==> src/rtl/selector.sv <==
// Shared decode/commit selector types and CP0 constants.
// Used by the exception unit and its CP0 register file.
package selector;

    typedef enum logic [1:0] {
        NONE,
        SYSCALL,
        RESERVERD,
        OVERFLOW
    } exc_chk_t;

    typedef enum logic [1:0] {
        IDLE,
        FLUSH,
        REDIRECT
    } exc_state_t;

    localparam logic [4:0] EXCCODE_SYS = 5'd8;
    localparam logic [4:0] EXCCODE_RI  = 5'd10;
    localparam logic [4:0] EXCCODE_OV  = 5'd12;

    localparam logic [4:0] CP0_STATUS = 5'd12;
    localparam logic [4:0] CP0_CAUSE  = 5'd13;
    localparam logic [4:0] CP0_EPC    = 5'd14;

    // Only the software interrupt bits of Cause are writable by MTC0
    localparam logic [31:0] CAUSE_WMASK = 32'h0000_0300;

    function automatic logic [4:0] exc_code(input exc_chk_t k);
        logic [4:0] c;
        c = 5'd0;
        case (k)
            SYSCALL:   c = EXCCODE_SYS;
            RESERVERD: c = EXCCODE_RI;
            OVERFLOW:  c = EXCCODE_OV;
            default:   c = 5'd0;
        endcase
        return c;
    endfunction

endpackage

==> src/rtl/cp0_regfile.sv <==
// CP0 Status/Cause/EPC storage with write masking.
// Exception and ERET updates take precedence over MTC0.
module cp0_regfile
    import selector::*;
(
    input  logic        clk,
    input  logic        reset,
    input  logic        we,
    input  logic [4:0]  addr,
    input  logic [31:0] wdata,
    input  logic        exc_take,
    input  logic [4:0]  exc_code_in,
    input  logic [31:0] exc_epc,
    input  logic        exc_bd,
    input  logic        eret_take,
    output logic [31:0] rdata,
    output logic [31:0] epc
);

    logic [31:0] status;
    logic [31:0] cause;

    // Register update: exception entry, ERET, then software write
    always_ff @(posedge clk) begin
        if (reset) begin
            status <= 32'd0;
            cause  <= 32'd0;
            epc    <= 32'd0;
        end else if (exc_take) begin
            status[1]    <= 1'b1;
            cause[6:2]   <= exc_code_in;
            // Nested exception keeps the original return point
            if (!status[1]) begin
                epc       <= exc_epc;
                cause[31] <= exc_bd;
            end
        end else if (eret_take) begin
            status[1] <= 1'b0;
        end else if (we) begin
            case (addr)
                CP0_STATUS: status <= wdata;
                CP0_CAUSE:  cause  <= (cause & ~CAUSE_WMASK)
                                    | (wdata & CAUSE_WMASK);
                CP0_EPC:    epc    <= wdata;
                default:    ;
            endcase
        end
    end

    // MFC0 read port, no bypass of a same-cycle write
    always_comb begin
        rdata = 32'd0;
        case (addr)
            CP0_STATUS: rdata = status;
            CP0_CAUSE:  rdata = cause;
            CP0_EPC:    rdata = epc;
            default:    rdata = 32'd0;
        endcase
    end

endmodule

==> src/rtl/exception_unit.sv <==
// Commit-stage exception/ERET sequencer.
// Flushes younger stages, then issues a one-cycle fetch redirect.
module exception_unit
    import selector::*;
#(
    parameter logic [31:0] EXC_VECTOR   = 32'h8000_0180,
    parameter int          FLUSH_CYCLES = 2
) (
    input  logic        clk,
    input  logic        reset,
    input  logic        commit_valid,
    input  logic [31:0] commit_pc,
    input  logic        commit_in_delay,
    input  exc_chk_t    commit_exc,
    input  logic        commit_overflow,
    input  logic        commit_eret,
    input  logic        cp0_we,
    input  logic [4:0]  cp0_addr,
    input  logic [31:0] cp0_wdata,
    output logic [31:0] cp0_rdata,
    output logic        flush,
    output logic        stall,
    output logic        redirect,
    output logic [31:0] redirect_pc
);

    localparam logic [3:0] CNT_INIT = 4'(FLUSH_CYCLES - 1);

    exc_state_t  state;
    exc_state_t  state_nx;
    logic [3:0]  cnt;
    logic [31:0] target;
    logic [31:0] epc;
    logic        idle;
    logic        hit;
    logic        trigger;
    logic        eret_take;
    logic        we_ok;
    logic [31:0] epc_new;

    assign idle = (state == IDLE);

    // Decide whether the committing instruction raises an exception
    always_comb begin
        hit = 1'b0;
        case (commit_exc)
            SYSCALL:   hit = 1'b1;
            RESERVERD: hit = 1'b1;
            OVERFLOW:  hit = commit_overflow;
            default:   hit = 1'b0;
        endcase
    end

    assign trigger   = idle && commit_valid && hit;
    assign eret_take = idle && commit_valid && commit_eret && !trigger;
    assign we_ok     = cp0_we && idle && !trigger && !eret_take;
    assign epc_new   = commit_in_delay ? commit_pc - 32'd4 : commit_pc;

    cp0_regfile u_cp0 (
        .clk         (clk),
        .reset       (reset),
        .we          (we_ok),
        .addr        (cp0_addr),
        .wdata       (cp0_wdata),
        .exc_take    (trigger),
        .exc_code_in (exc_code(commit_exc)),
        .exc_epc     (epc_new),
        .exc_bd      (commit_in_delay),
        .eret_take   (eret_take),
        .rdata       (cp0_rdata),
        .epc         (epc)
    );

    // State, flush counter and redirect target registers
    always_ff @(posedge clk) begin
        if (reset) begin
            state  <= IDLE;
            cnt    <= 4'd0;
            target <= 32'd0;
        end else begin
            state <= state_nx;
            if (trigger || eret_take) begin
                cnt    <= CNT_INIT;
                target <= trigger ? EXC_VECTOR : epc;
            end else if (state == FLUSH && cnt != 4'd0) begin
                cnt <= cnt - 4'd1;
            end
        end
    end

    // Next-state selection
    always_comb begin
        state_nx = state;
        unique case (state)
            IDLE:     if (trigger || eret_take) state_nx = FLUSH;
            FLUSH:    if (cnt == 4'd0) state_nx = REDIRECT;
            REDIRECT: state_nx = IDLE;
            default:  state_nx = IDLE;
        endcase
    end

    // Pipeline control outputs decoded from state
    always_comb begin
        flush    = 1'b0;
        stall    = 1'b0;
        redirect = 1'b0;
        unique case (state)
            IDLE:     ;
            FLUSH:    begin flush = 1'b1; stall = 1'b1; end
            REDIRECT: begin flush = 1'b1; redirect = 1'b1; end
            default:  ;
        endcase
    end

    assign redirect_pc = target;

endmodule

==> config.mk <==
export PLATFORM = ihp-sg13g2
export DESIGN_NAME = exception_unit
export DESIGN_NICKNAME = d
export VERILOG_FILES = /design/src/rtl/selector.sv /design/src/rtl/cp0_regfile.sv /design/src/rtl/exception_unit.sv
export SDC_FILE = /design/constraint.sdc
export NUM_CORES = 1
export LEC_CHECK = 0
export BUFFER_PORTS_ARGS = -buffer_cell sg13g2_buf_2
export CORE_UTILIZATION = 50
export CTS_CLUSTER_DIAMETER = 30
export DETAILED_ROUTE_END_ITERATION = 12
export GPL_TIMING_DRIVEN = 0
export PLACE_DENSITY = 0.75
export SLEW_MARGIN = 20
export SYNTH_ARGS = -nofsm -noshare
export SYNTH_HDL_FRONTEND = slang
export SYNTH_SLANG_ARGS = --single-unit
==> constraint.sdc <==
create_clock -name clk -period 1.59 [get_ports clk]
set_clock_uncertainty 0.2 [all_clocks]
set_input_delay 0.0795 -clock clk [delete_from_list [all_inputs] [get_ports clk]]
set_output_delay 0.0795 -clock clk [all_outputs]
set_load 0.01 [all_outputs]
### Word-level counts from Yosys, hierarchy flattened

Index checks and enable logic that the tools add are counted.

| operators by class | value |
|---|---|
| eq/ne operators | 12 |
| add/sub/neg operators | 2 |
| multiplexer cells | 28 |
| reductions and logical operators | 30 |
| bitwise logic cells | 3 |

Operator list:

| cell | number |
|---|---|
| $mux 32 | 10 |
| $pmux 32 s3 | 1 |
| $or 32x10->32 | 1 |
| $sub 32x3->32 const B | 1 |
| $reduce_and 4->1 | 4 |
| $eq 5x4->1 const B | 3 |
| $pmux 4 s3 | 1 |
| $mux 1 | 9 |
| $logic_and 1x1->1 | 8 |
| $mux 2 | 4 |
| $reduce_bool 2->1 | 4 |
| $eq 2x2->1 const B | 3 |
| $reduce_bool 3->1 | 2 |
| $reduce_or 2->1 | 3 |
| $mux 5 | 1 |
| $eq 2x1->1 const B | 2 |
| $logic_not 4->1 | 1 |
| $ne 2x1->1 const B | 2 |
| $ne 2x2->1 const B | 2 |
| $pmux 2 s2 | 1 |
| $reduce_and 2->1 | 2 |
| $reduce_bool 4->1 | 1 |
| $sub 4x1->4 const B | 1 |
| $reduce_and 3->1 | 1 |
| other kinds (5) | 7 |

| word-level totals | value |
|---|---|
| output and inout bits | 67 |
| word-level logic and storage cells | 85 |
| flip-flop bits (word level) | 134 |

### Longest topological paths before layout

Gate-level depths: netlist (run 1).

| logic depth | value |
|---|---|
| depth in word-level cells | 11 |
| gate-level depth with buffers | 9 |
| depth with buffers taken out | 6 |

### By module

From an unflattened synthesis (run 1), not the netlist that was laid out.

| second synthesis, totals | value |
|---|---|
| cell total of the unflattened synthesis | 732 |
| area, all modules | 11,578.3 µm² |

By module, submodules not included:

| module | sequential area each (µm²) | area each (µm²) | instances | cells an instance |
|---|---|---|---|---|
| cp0_regfile | 3,527.2 | 7,298.1 | 1 | 454 |
| exception_unit | 1,861.6 | 4,280.2 | 1 | 278 |

### Least setup slack after synthesis (run 1)

Ideal clock, no wire load.

| timing path | value |
|---|---|
| path kind | input-to-reg |
| from | input commit_pc[12] |
| to | register u_cp0.epc[28] |
| data arrival time | 1,096 ps |
| cell stages on the path | 7 |
| slack | 175 ps |
| data required time | 1,271 ps |
| cells stage by stage | or4_2 > or3_2 > buf_8 > nor4_2 > xnor2_1 > a221oi_1 > a21o_1 |

| on the way | value |
|---|---|
| longest elaborated chain between the ends | 4 |

RTL lines:

| element | RTL line | text |
|---|---|---|
| start: declaration | exception_unit.sv:12 | `input logic [31:0] commit_pc,` |
| $sub 32x3->32 | exception_unit.sv:57 | `assign epc_new = commit_in_delay ? commit_pc - 32'd4 : commit_pc;` |
| $mux 32 | exception_unit.sv:57 |  |
| $mux 32 | cp0_regfile.sv:33 | `if (!status[1]) begin` |
| $mux 32 | cp0_regfile.sv:29 | `end else if (exc_take) begin` |
| end signal: assignment | cp0_regfile.sv:34 | `epc <= exc_epc;` |
| end signal: assignment | cp0_regfile.sv:44 | `CP0_EPC: epc <= wdata;` |
| end: declaration | cp0_regfile.sv:17 | `output logic [31:0] epc` |

No other way between the ends. The select of a mux whose other input is x is not followed.
A chain may end at the register's enable or synchronous reset.

### Worst setup path in the final report (run 1)

Ends and elaborated chain as after synthesis.

==> results of run 1 <==
cell type report:
type	instances	area share (%)
buffer	55	4.483
clock buffer	17	4.595
clock inverter	4	0.1335
inverter	44	1.480
multi-input combinational	507	29.80
sequential	108	32.46
tie	108	4.806
timing repair buffer	307	22.24
kinds of logic after synthesis:
kind of cell    Yosys count  share of synthesized area (%)
other cells               1                        0.06643
flops                   108                          48.43
mux                       8                          1.329
compound gates          192                          17.41
xor+xnor                 20                          2.657
simple gates            287                          22.16
buf+inv                 100                          7.955
per-stage QoR:
| stage | power (mW) | utilization, % | hold WS, ns | setup slack [ns] | TNS, ns |
|---|---|---|---|---|---|
| after global routing | 7.268 | 77.05 | 0.02732 | -0.1282 | -2.390 |
| after floorplan | 4.230 | - | -0.01474 | 0.1747 | 0 |
| after global placement | 4.464 | 61.37 | 0.05927 | -0.1161 | -2.473 |
| after detailed placement | 4.504 | 62.92 | 0.06151 | -0.5032 | -23.70 |
| after CTS | 7.005 | 74.07 | 0.003521 | 0.001939 | 0 |
| final | 7.104 | 77.05 | 0.03376 | -0.04769 | -0.3996 |
what timing repair did:
action / in CTS / in global routing
hold buffers: 80 / 0
endpoints found under the setup margin: 94 / 94
endpoints found under the hold margin: 71 / 0
resized for setup: 47 / 67
pin swaps: 10 / 29
setup buffers: 11 / 30
cells in the final DEF (no fill, tap or decap), types with 7 or more instances in the layout:
cell type / count
buf_16: 19
nand3_1: 18
tiehi: 108
inv_1: 47
o21ai_1: 30
buf_1: 69
buf_4: 11
or2_1: 8
a221oi_1: 11
dlygate4sd3_1: 80
nor3_1: 11
nand2b_1: 18
a21oi_1: 97
xor2_1: 9
nand2_2: 10
nand2_1: 153
nor2_1: 19
a21o_1: 8
mux2_1: 8
xnor2_1: 11
a22oi_1: 40
buf_8: 32
and2_1: 7
dfrbpq_1: 106
buf_2: 168
power groups by stage:
stage          Clock, mW  Combinational, mW  Sequential [mW]
6_report            2.34              0.884             3.88
4_1_cts             2.35              0.780             3.87
2_1_floorplan          0              0.340             3.89
5_1_grt             2.44              0.944             3.88
3_5_place_dp           0              0.596             3.91
3_3_place_gp           0              0.558             3.91
worst max path at each step:
stage,startpoint,end,cells past startpoint
floorplan,commit_pc[12],u_cp0.epc[28],7
global placement,state[1],u_cp0.epc[7],9
detailed placement,commit_exc[0],cnt[1],11
CTS,state[0],u_cp0.epc[25],9
global route,state[0],u_cp0.epc[31],10
finish,commit_pc[12],u_cp0.epc[28],9
flip-flops by register name, indices dropped and copies added (netlist names):
signal        count
redirect_pc      32
u_cp0.epc        32
u_cp0.status     32
u_cp0.cause       6
cnt               4
state             2
tightest hold or removal path, stage by stage:
cell	delay (ns)
buf_2	0.08
and2_1	0.08
nor3_1	0.08
or3_1	0.10
a21oi_1	0.06
metal layers:
metal / GRT usage, % / vias up
Metal1: - / 3280
Metal2: 32.07 / 3092
Metal3: 18.26 / 461
Metal4: 1.115 / 12
Metal5: 0 / -
==> impl_metrics.toml, run 1 <==
[placement]
globalplace.congestion = 0.5502
place_inst = 1010
dpl.hpwl_microns = 22790
port_buffers = 142
place_area_sq_um = 13320

[critical_path]
crit_path_top_delay_cell = "or4_2"
cp-start-kind = "input pin"
crit_type = "in -> reg"
arrival_ns = 1.62
crit_buf_inv = 3
critPathTopFamily = "simple AND/OR/NAND/NOR gates"
cp_slowest_stage_delay_ns = 0.28
worstPathCellList = "buf_2 > or4_2 > or3_2 > buf_8 > buf_1 > nor4_2 > xnor2_1 > a221oi_1 > a21o_1"
worstReg2RegStart = "state[0]"
reg2reg_depth = 10
reg2reg_to = "u_cp0.epc[10]"
crit_required_ns = 1.57
critPathCaptureType = "flip-flop"
r2r_setup_slack_ns = -0.05
critPathMaxFanout = 8

[timing]
fin_crit_ns = 1.638
finalHoldViolCount = 0
setup_viol = 18
slew_headroom_pct = 87.52
tightest_slew_ns = 0.3128
rsz0062_at_grt = "yes"
fin_crit_sh_pct = 103.0
max_freq_mhz = 610.6
worst_slack_ns = -0.04769
drv_fanout = 1
drv_slew = 0

[drt]
ant_nets = 0
wl_metal2_microns = 16220
vias = 6845
wl_microns = 33550
route.metal3.wl_microns = 13560
viasPerCell = 5.952
dr.pass1.iters = 5
wl_metal4_microns = 3656
wire_per_inst_microns = 29.18
drcViolationCount = 0
routed.top_layer = "Metal5"
drt_iter0_drc = 493

[grt]
antenna_found_initial = 0
grt_usage_pct = 12.44
overflow = 0
grt_pass1_wl_microns = 47080
grt_start_max_net_pins = 17
grt_pass1_vias = 6596

[worst_hold_path]
hp-start = "commit_pc[5]"
min_path_type = "in -> reg"
holdPathEnd = "u_cp0.epc[5]"
hold_depth = 5

[power]
combPwrFrac_pct = 12.4
p_sw_share_pct = 18.71
pwr-share-clk_pct = 33.0
p_sw_mw = 1.329
vdd_drop_max_mv = 4.121
power.density_nw_per_um2 = 435.6
p_int_mw = 5.774
p_leak_nw = 442.4
p_seq_share_pct = 54.6

[synthesis]
synth_area_sq_um = 10930
synth-seq-cells = 108
yosysWarnings = 1
synth.top_cell.area_share_pct = 48.43
yosys_most_used_dff = "dfrbpq_1"
yosysSeqAreaShare_pct = 48.43
synthCells = 716
synth.avg_cell_area_sq_um = 15.26
synthTopCellsByCount = "163 x nand2_1, 108 x dfrbpq_1, 103 x a21oi_1"
yosysTopAreaCell = "dfrbpq_1"
yosysMostFrequentCell = "nand2_1"
synth_area_leaders = "dfrbpq_1 48%, nand2_1 11%, a21oi_1 8.6%"
synth.distinct_cells = 37

[final_layout]
multi_input_comb_area_sq_um = 4861
fillers = 866
diodes = 0
area_growth_pct = 49.27
nNetsFinal = 1226
drive_gt1_share_pct = 23.22
final_cell_count_no_fill = 1150
ff_latch_area_sq_um = 5294
stdcell_area_sq_um = 16310

[die]
dieArea_sq_um = 33430
rows = 38
n_tap_cell = 0
io-pin-count = 145
die_w_microns = 182.8
start_util_pct = 51.62
core_sq_um = 21170
die-height_microns = 182.8

[cts]
cts_sinks = 108
cts.path.max_buffers = 2
cts-buffers-inserted = 17
cts.clk_slew.worst_paths_ns = 0.03
cts_htree_levels = 4
clock_tree.root_cell = "buf_8"
clock_latency_ns = 0.29
cts_tree = "done"

[run]
drv_cap = 0

[outcome]
status = "complete, but fails checks"
violations = "fanout limit, setup timing"
Note: power is estimated with default switching activity, not from simulation.
==> run 2, diff against run 1 <==
- CORE_UTILIZATION: 50 -> 45
- PLACE_DENSITY: 0.75 -> 0.69
==> impl_metrics.toml, run 2 (synthesis gave the netlist of run 1 again) <==
[power]
finalPower_mw = 7.029
p_sw_mw = 1.264
p_sw_share_pct = 17.98
pwr-share-clk_pct = 32.7
power.density_nw_per_um2 = 439.1
p_int_mw = 5.764
p_seq_share_pct = 55.2
combPwrFrac_pct = 12.1
vdd_drop_max_mv = 19.95
p_leak_nw = 587.9

[drt]
wire_per_inst_microns = 27.53
drt_iter0_drc = 488
viasPerCell = 5.647
vias = 6381
ant_nets = 0
drcViolationCount = 0
dr.pass1.iters = 7
wl_microns = 31100

[timing]
drv_fanout = 1
rsz0062_at_grt = "yes"
finalHoldViolCount = 0
fin_crit_ns = 1.579
fin_hold_ws_ns = 0.05724
slew_headroom_pct = 87.24
setup_viol = 0
fin_crit_sh_pct = 99.29
drv_slew = 0
tightest_slew_ns = 0.3199
max_freq_mhz = 633.4

[final_layout]
layout_common_cells = "166 x buf_2, 156 x nand2_1, 108 x tiehi"
diodes = 0
fin_util_pct = 68.07
area_growth_pct = 46.50
layout.cells.most_common = "buf_2"
drive_gt1_share_pct = 22.57
nNetsFinal = 1206

[worst_hold_path]
min_path_type = "in -> reg"

[cts]
cts-buffers-inserted = 17
cts.clk_slew.worst_paths_ns = 0.03
cts_tree = "done"
clock_tree.root_cell = "buf_8"
clock_latency_ns = 0.30
cts_htree_levels = 4
cts_sinks = 108
cts.path.max_buffers = 2

[placement]
globalplace.congestion = 0.5287
port_buffers = 142
dpl.hpwl_microns = 23800

[die]
core_sq_um = 23510
start_util_pct = 46.47
n_tap_cell = 0
rows = 40
dieArea_sq_um = 36410
die-height_microns = 190.8
io-pin-count = 145
die_w_microns = 190.8

[run]
drv_cap = 0

[grt]
grt_usage_pct = 11.39
grt.busiest_layer = "Metal2"
metal3_usage_pct = 17.94
grt.metal2_usage_pct = 28.30
grt_pass1_vias = 6497
grtUsagemetal4_pct = 0.4522
overflow = 0
grt_pass1_wl_microns = 46300
grt_start_max_net_pins = 17
antenna_found_initial = 0

[outcome]
violations = "fanout limit"
status = "complete, but fails checks"

[critical_path]
critPathMaxFanout = 7
crit_type = "in -> reg"
critPathCaptureType = "flip-flop"
crit_required_ns = 1.57
arrival_ns = 1.56
cp-start-kind = "input pin"
-- run 2: cell count changes in the layout (fill, tap and decap cells not counted), moves of 3 or more --
cell and change:
buf_1 -10, buf_8 -6, dlygate4sd3_1 -4, nand2_1 +3, nand2_2 -3
-- run 2: path summary, 6_finish.rpt --
check	start	end	slack (ns)	cells after the start
hold / removal	commit_pc[13]	u_cp0.epc[14]	0.06	6
setup reg to reg	state[1]	u_cp0.epc[29]	0.03	9
setup / recovery	commit_pc[5]	u_cp0.epc[13]	0.01	9
hold reg to reg	cnt[3]	state[1]	0.09	1
-- run 2: repair_timing --
item                                    4_1_cts  5_1_grt
gates resized for setup                      48       51
pin swaps                                     6       19
hold endpoints to repair                     72        0
endpoints found under the setup margin       98       80
hold buffers                                 76        0
setup buffers                                13       14
-- run 2: power groups by stage --
stage	logic, mW	clock network [mW]	registers, mW
global placement	0.563	0	3.91
CTS	0.780	2.33	3.87
detailed placement	0.603	0	3.91
floorplan	0.340	0	3.89
finish	0.851	2.30	3.88
global route	0.920	2.43	3.88
-- run 2: cell type report --
| type | instances | area [sq um] |
|---|---|---|
| Fill cell | 1169 | 7508 |
| Buffer | 53 | 665.9 |
| Tie cell | 108 | 783.8 |
| Clock buffer | 17 | 749.3 |
| Multi-Input combinational cell | 507 | 4826 |
| Timing Repair Buffer | 289 | 3424 |
| Clock inverter | 4 | 21.77 |
| Sequential cell | 108 | 5294 |
| Inverter | 44 | 241.3 |
-- run 2: through the flow --
| stage | worst slack [ns] | TNS (ns) | std cells | cell area (sq um) |
|---|---|---|---|---|
| 2_1_floorplan | 0.1747 | 0 | 823 | 11700 |
| 3_3_place_gp | -0.1021 | -3.054 | 965 | 12990 |
| 3_5_place_dp | -0.4852 | -28.97 | 1010 | 13320 |
| 4_1_cts | 0.001505 | 0 | 1119 | 15620 |
| 5_1_grt | -0.04090 | -0.1758 | 1130 | 16010 |
| 6_report | 0.01127 | 0 | 1130 | 16010 |
-- run 2: worst max-delay path, cell delays in order --
cell and delay, ns:
buf_2 0.08, nor3_1 0.22, nand4_1 0.15, buf_1 0.16, nor4_1 0.16, xnor2_1 0.10, dlygate4sd3_1 0.40, a221oi_1 0.13
nand2b_1 0.10
-- run 2: routing by layer --
metal   part of all wire [%]  routed length, microns
Metal2                    51                   15730
Metal3                    43                   13420
Metal4                   6.2                    1925
Metal5                 0.080                      25
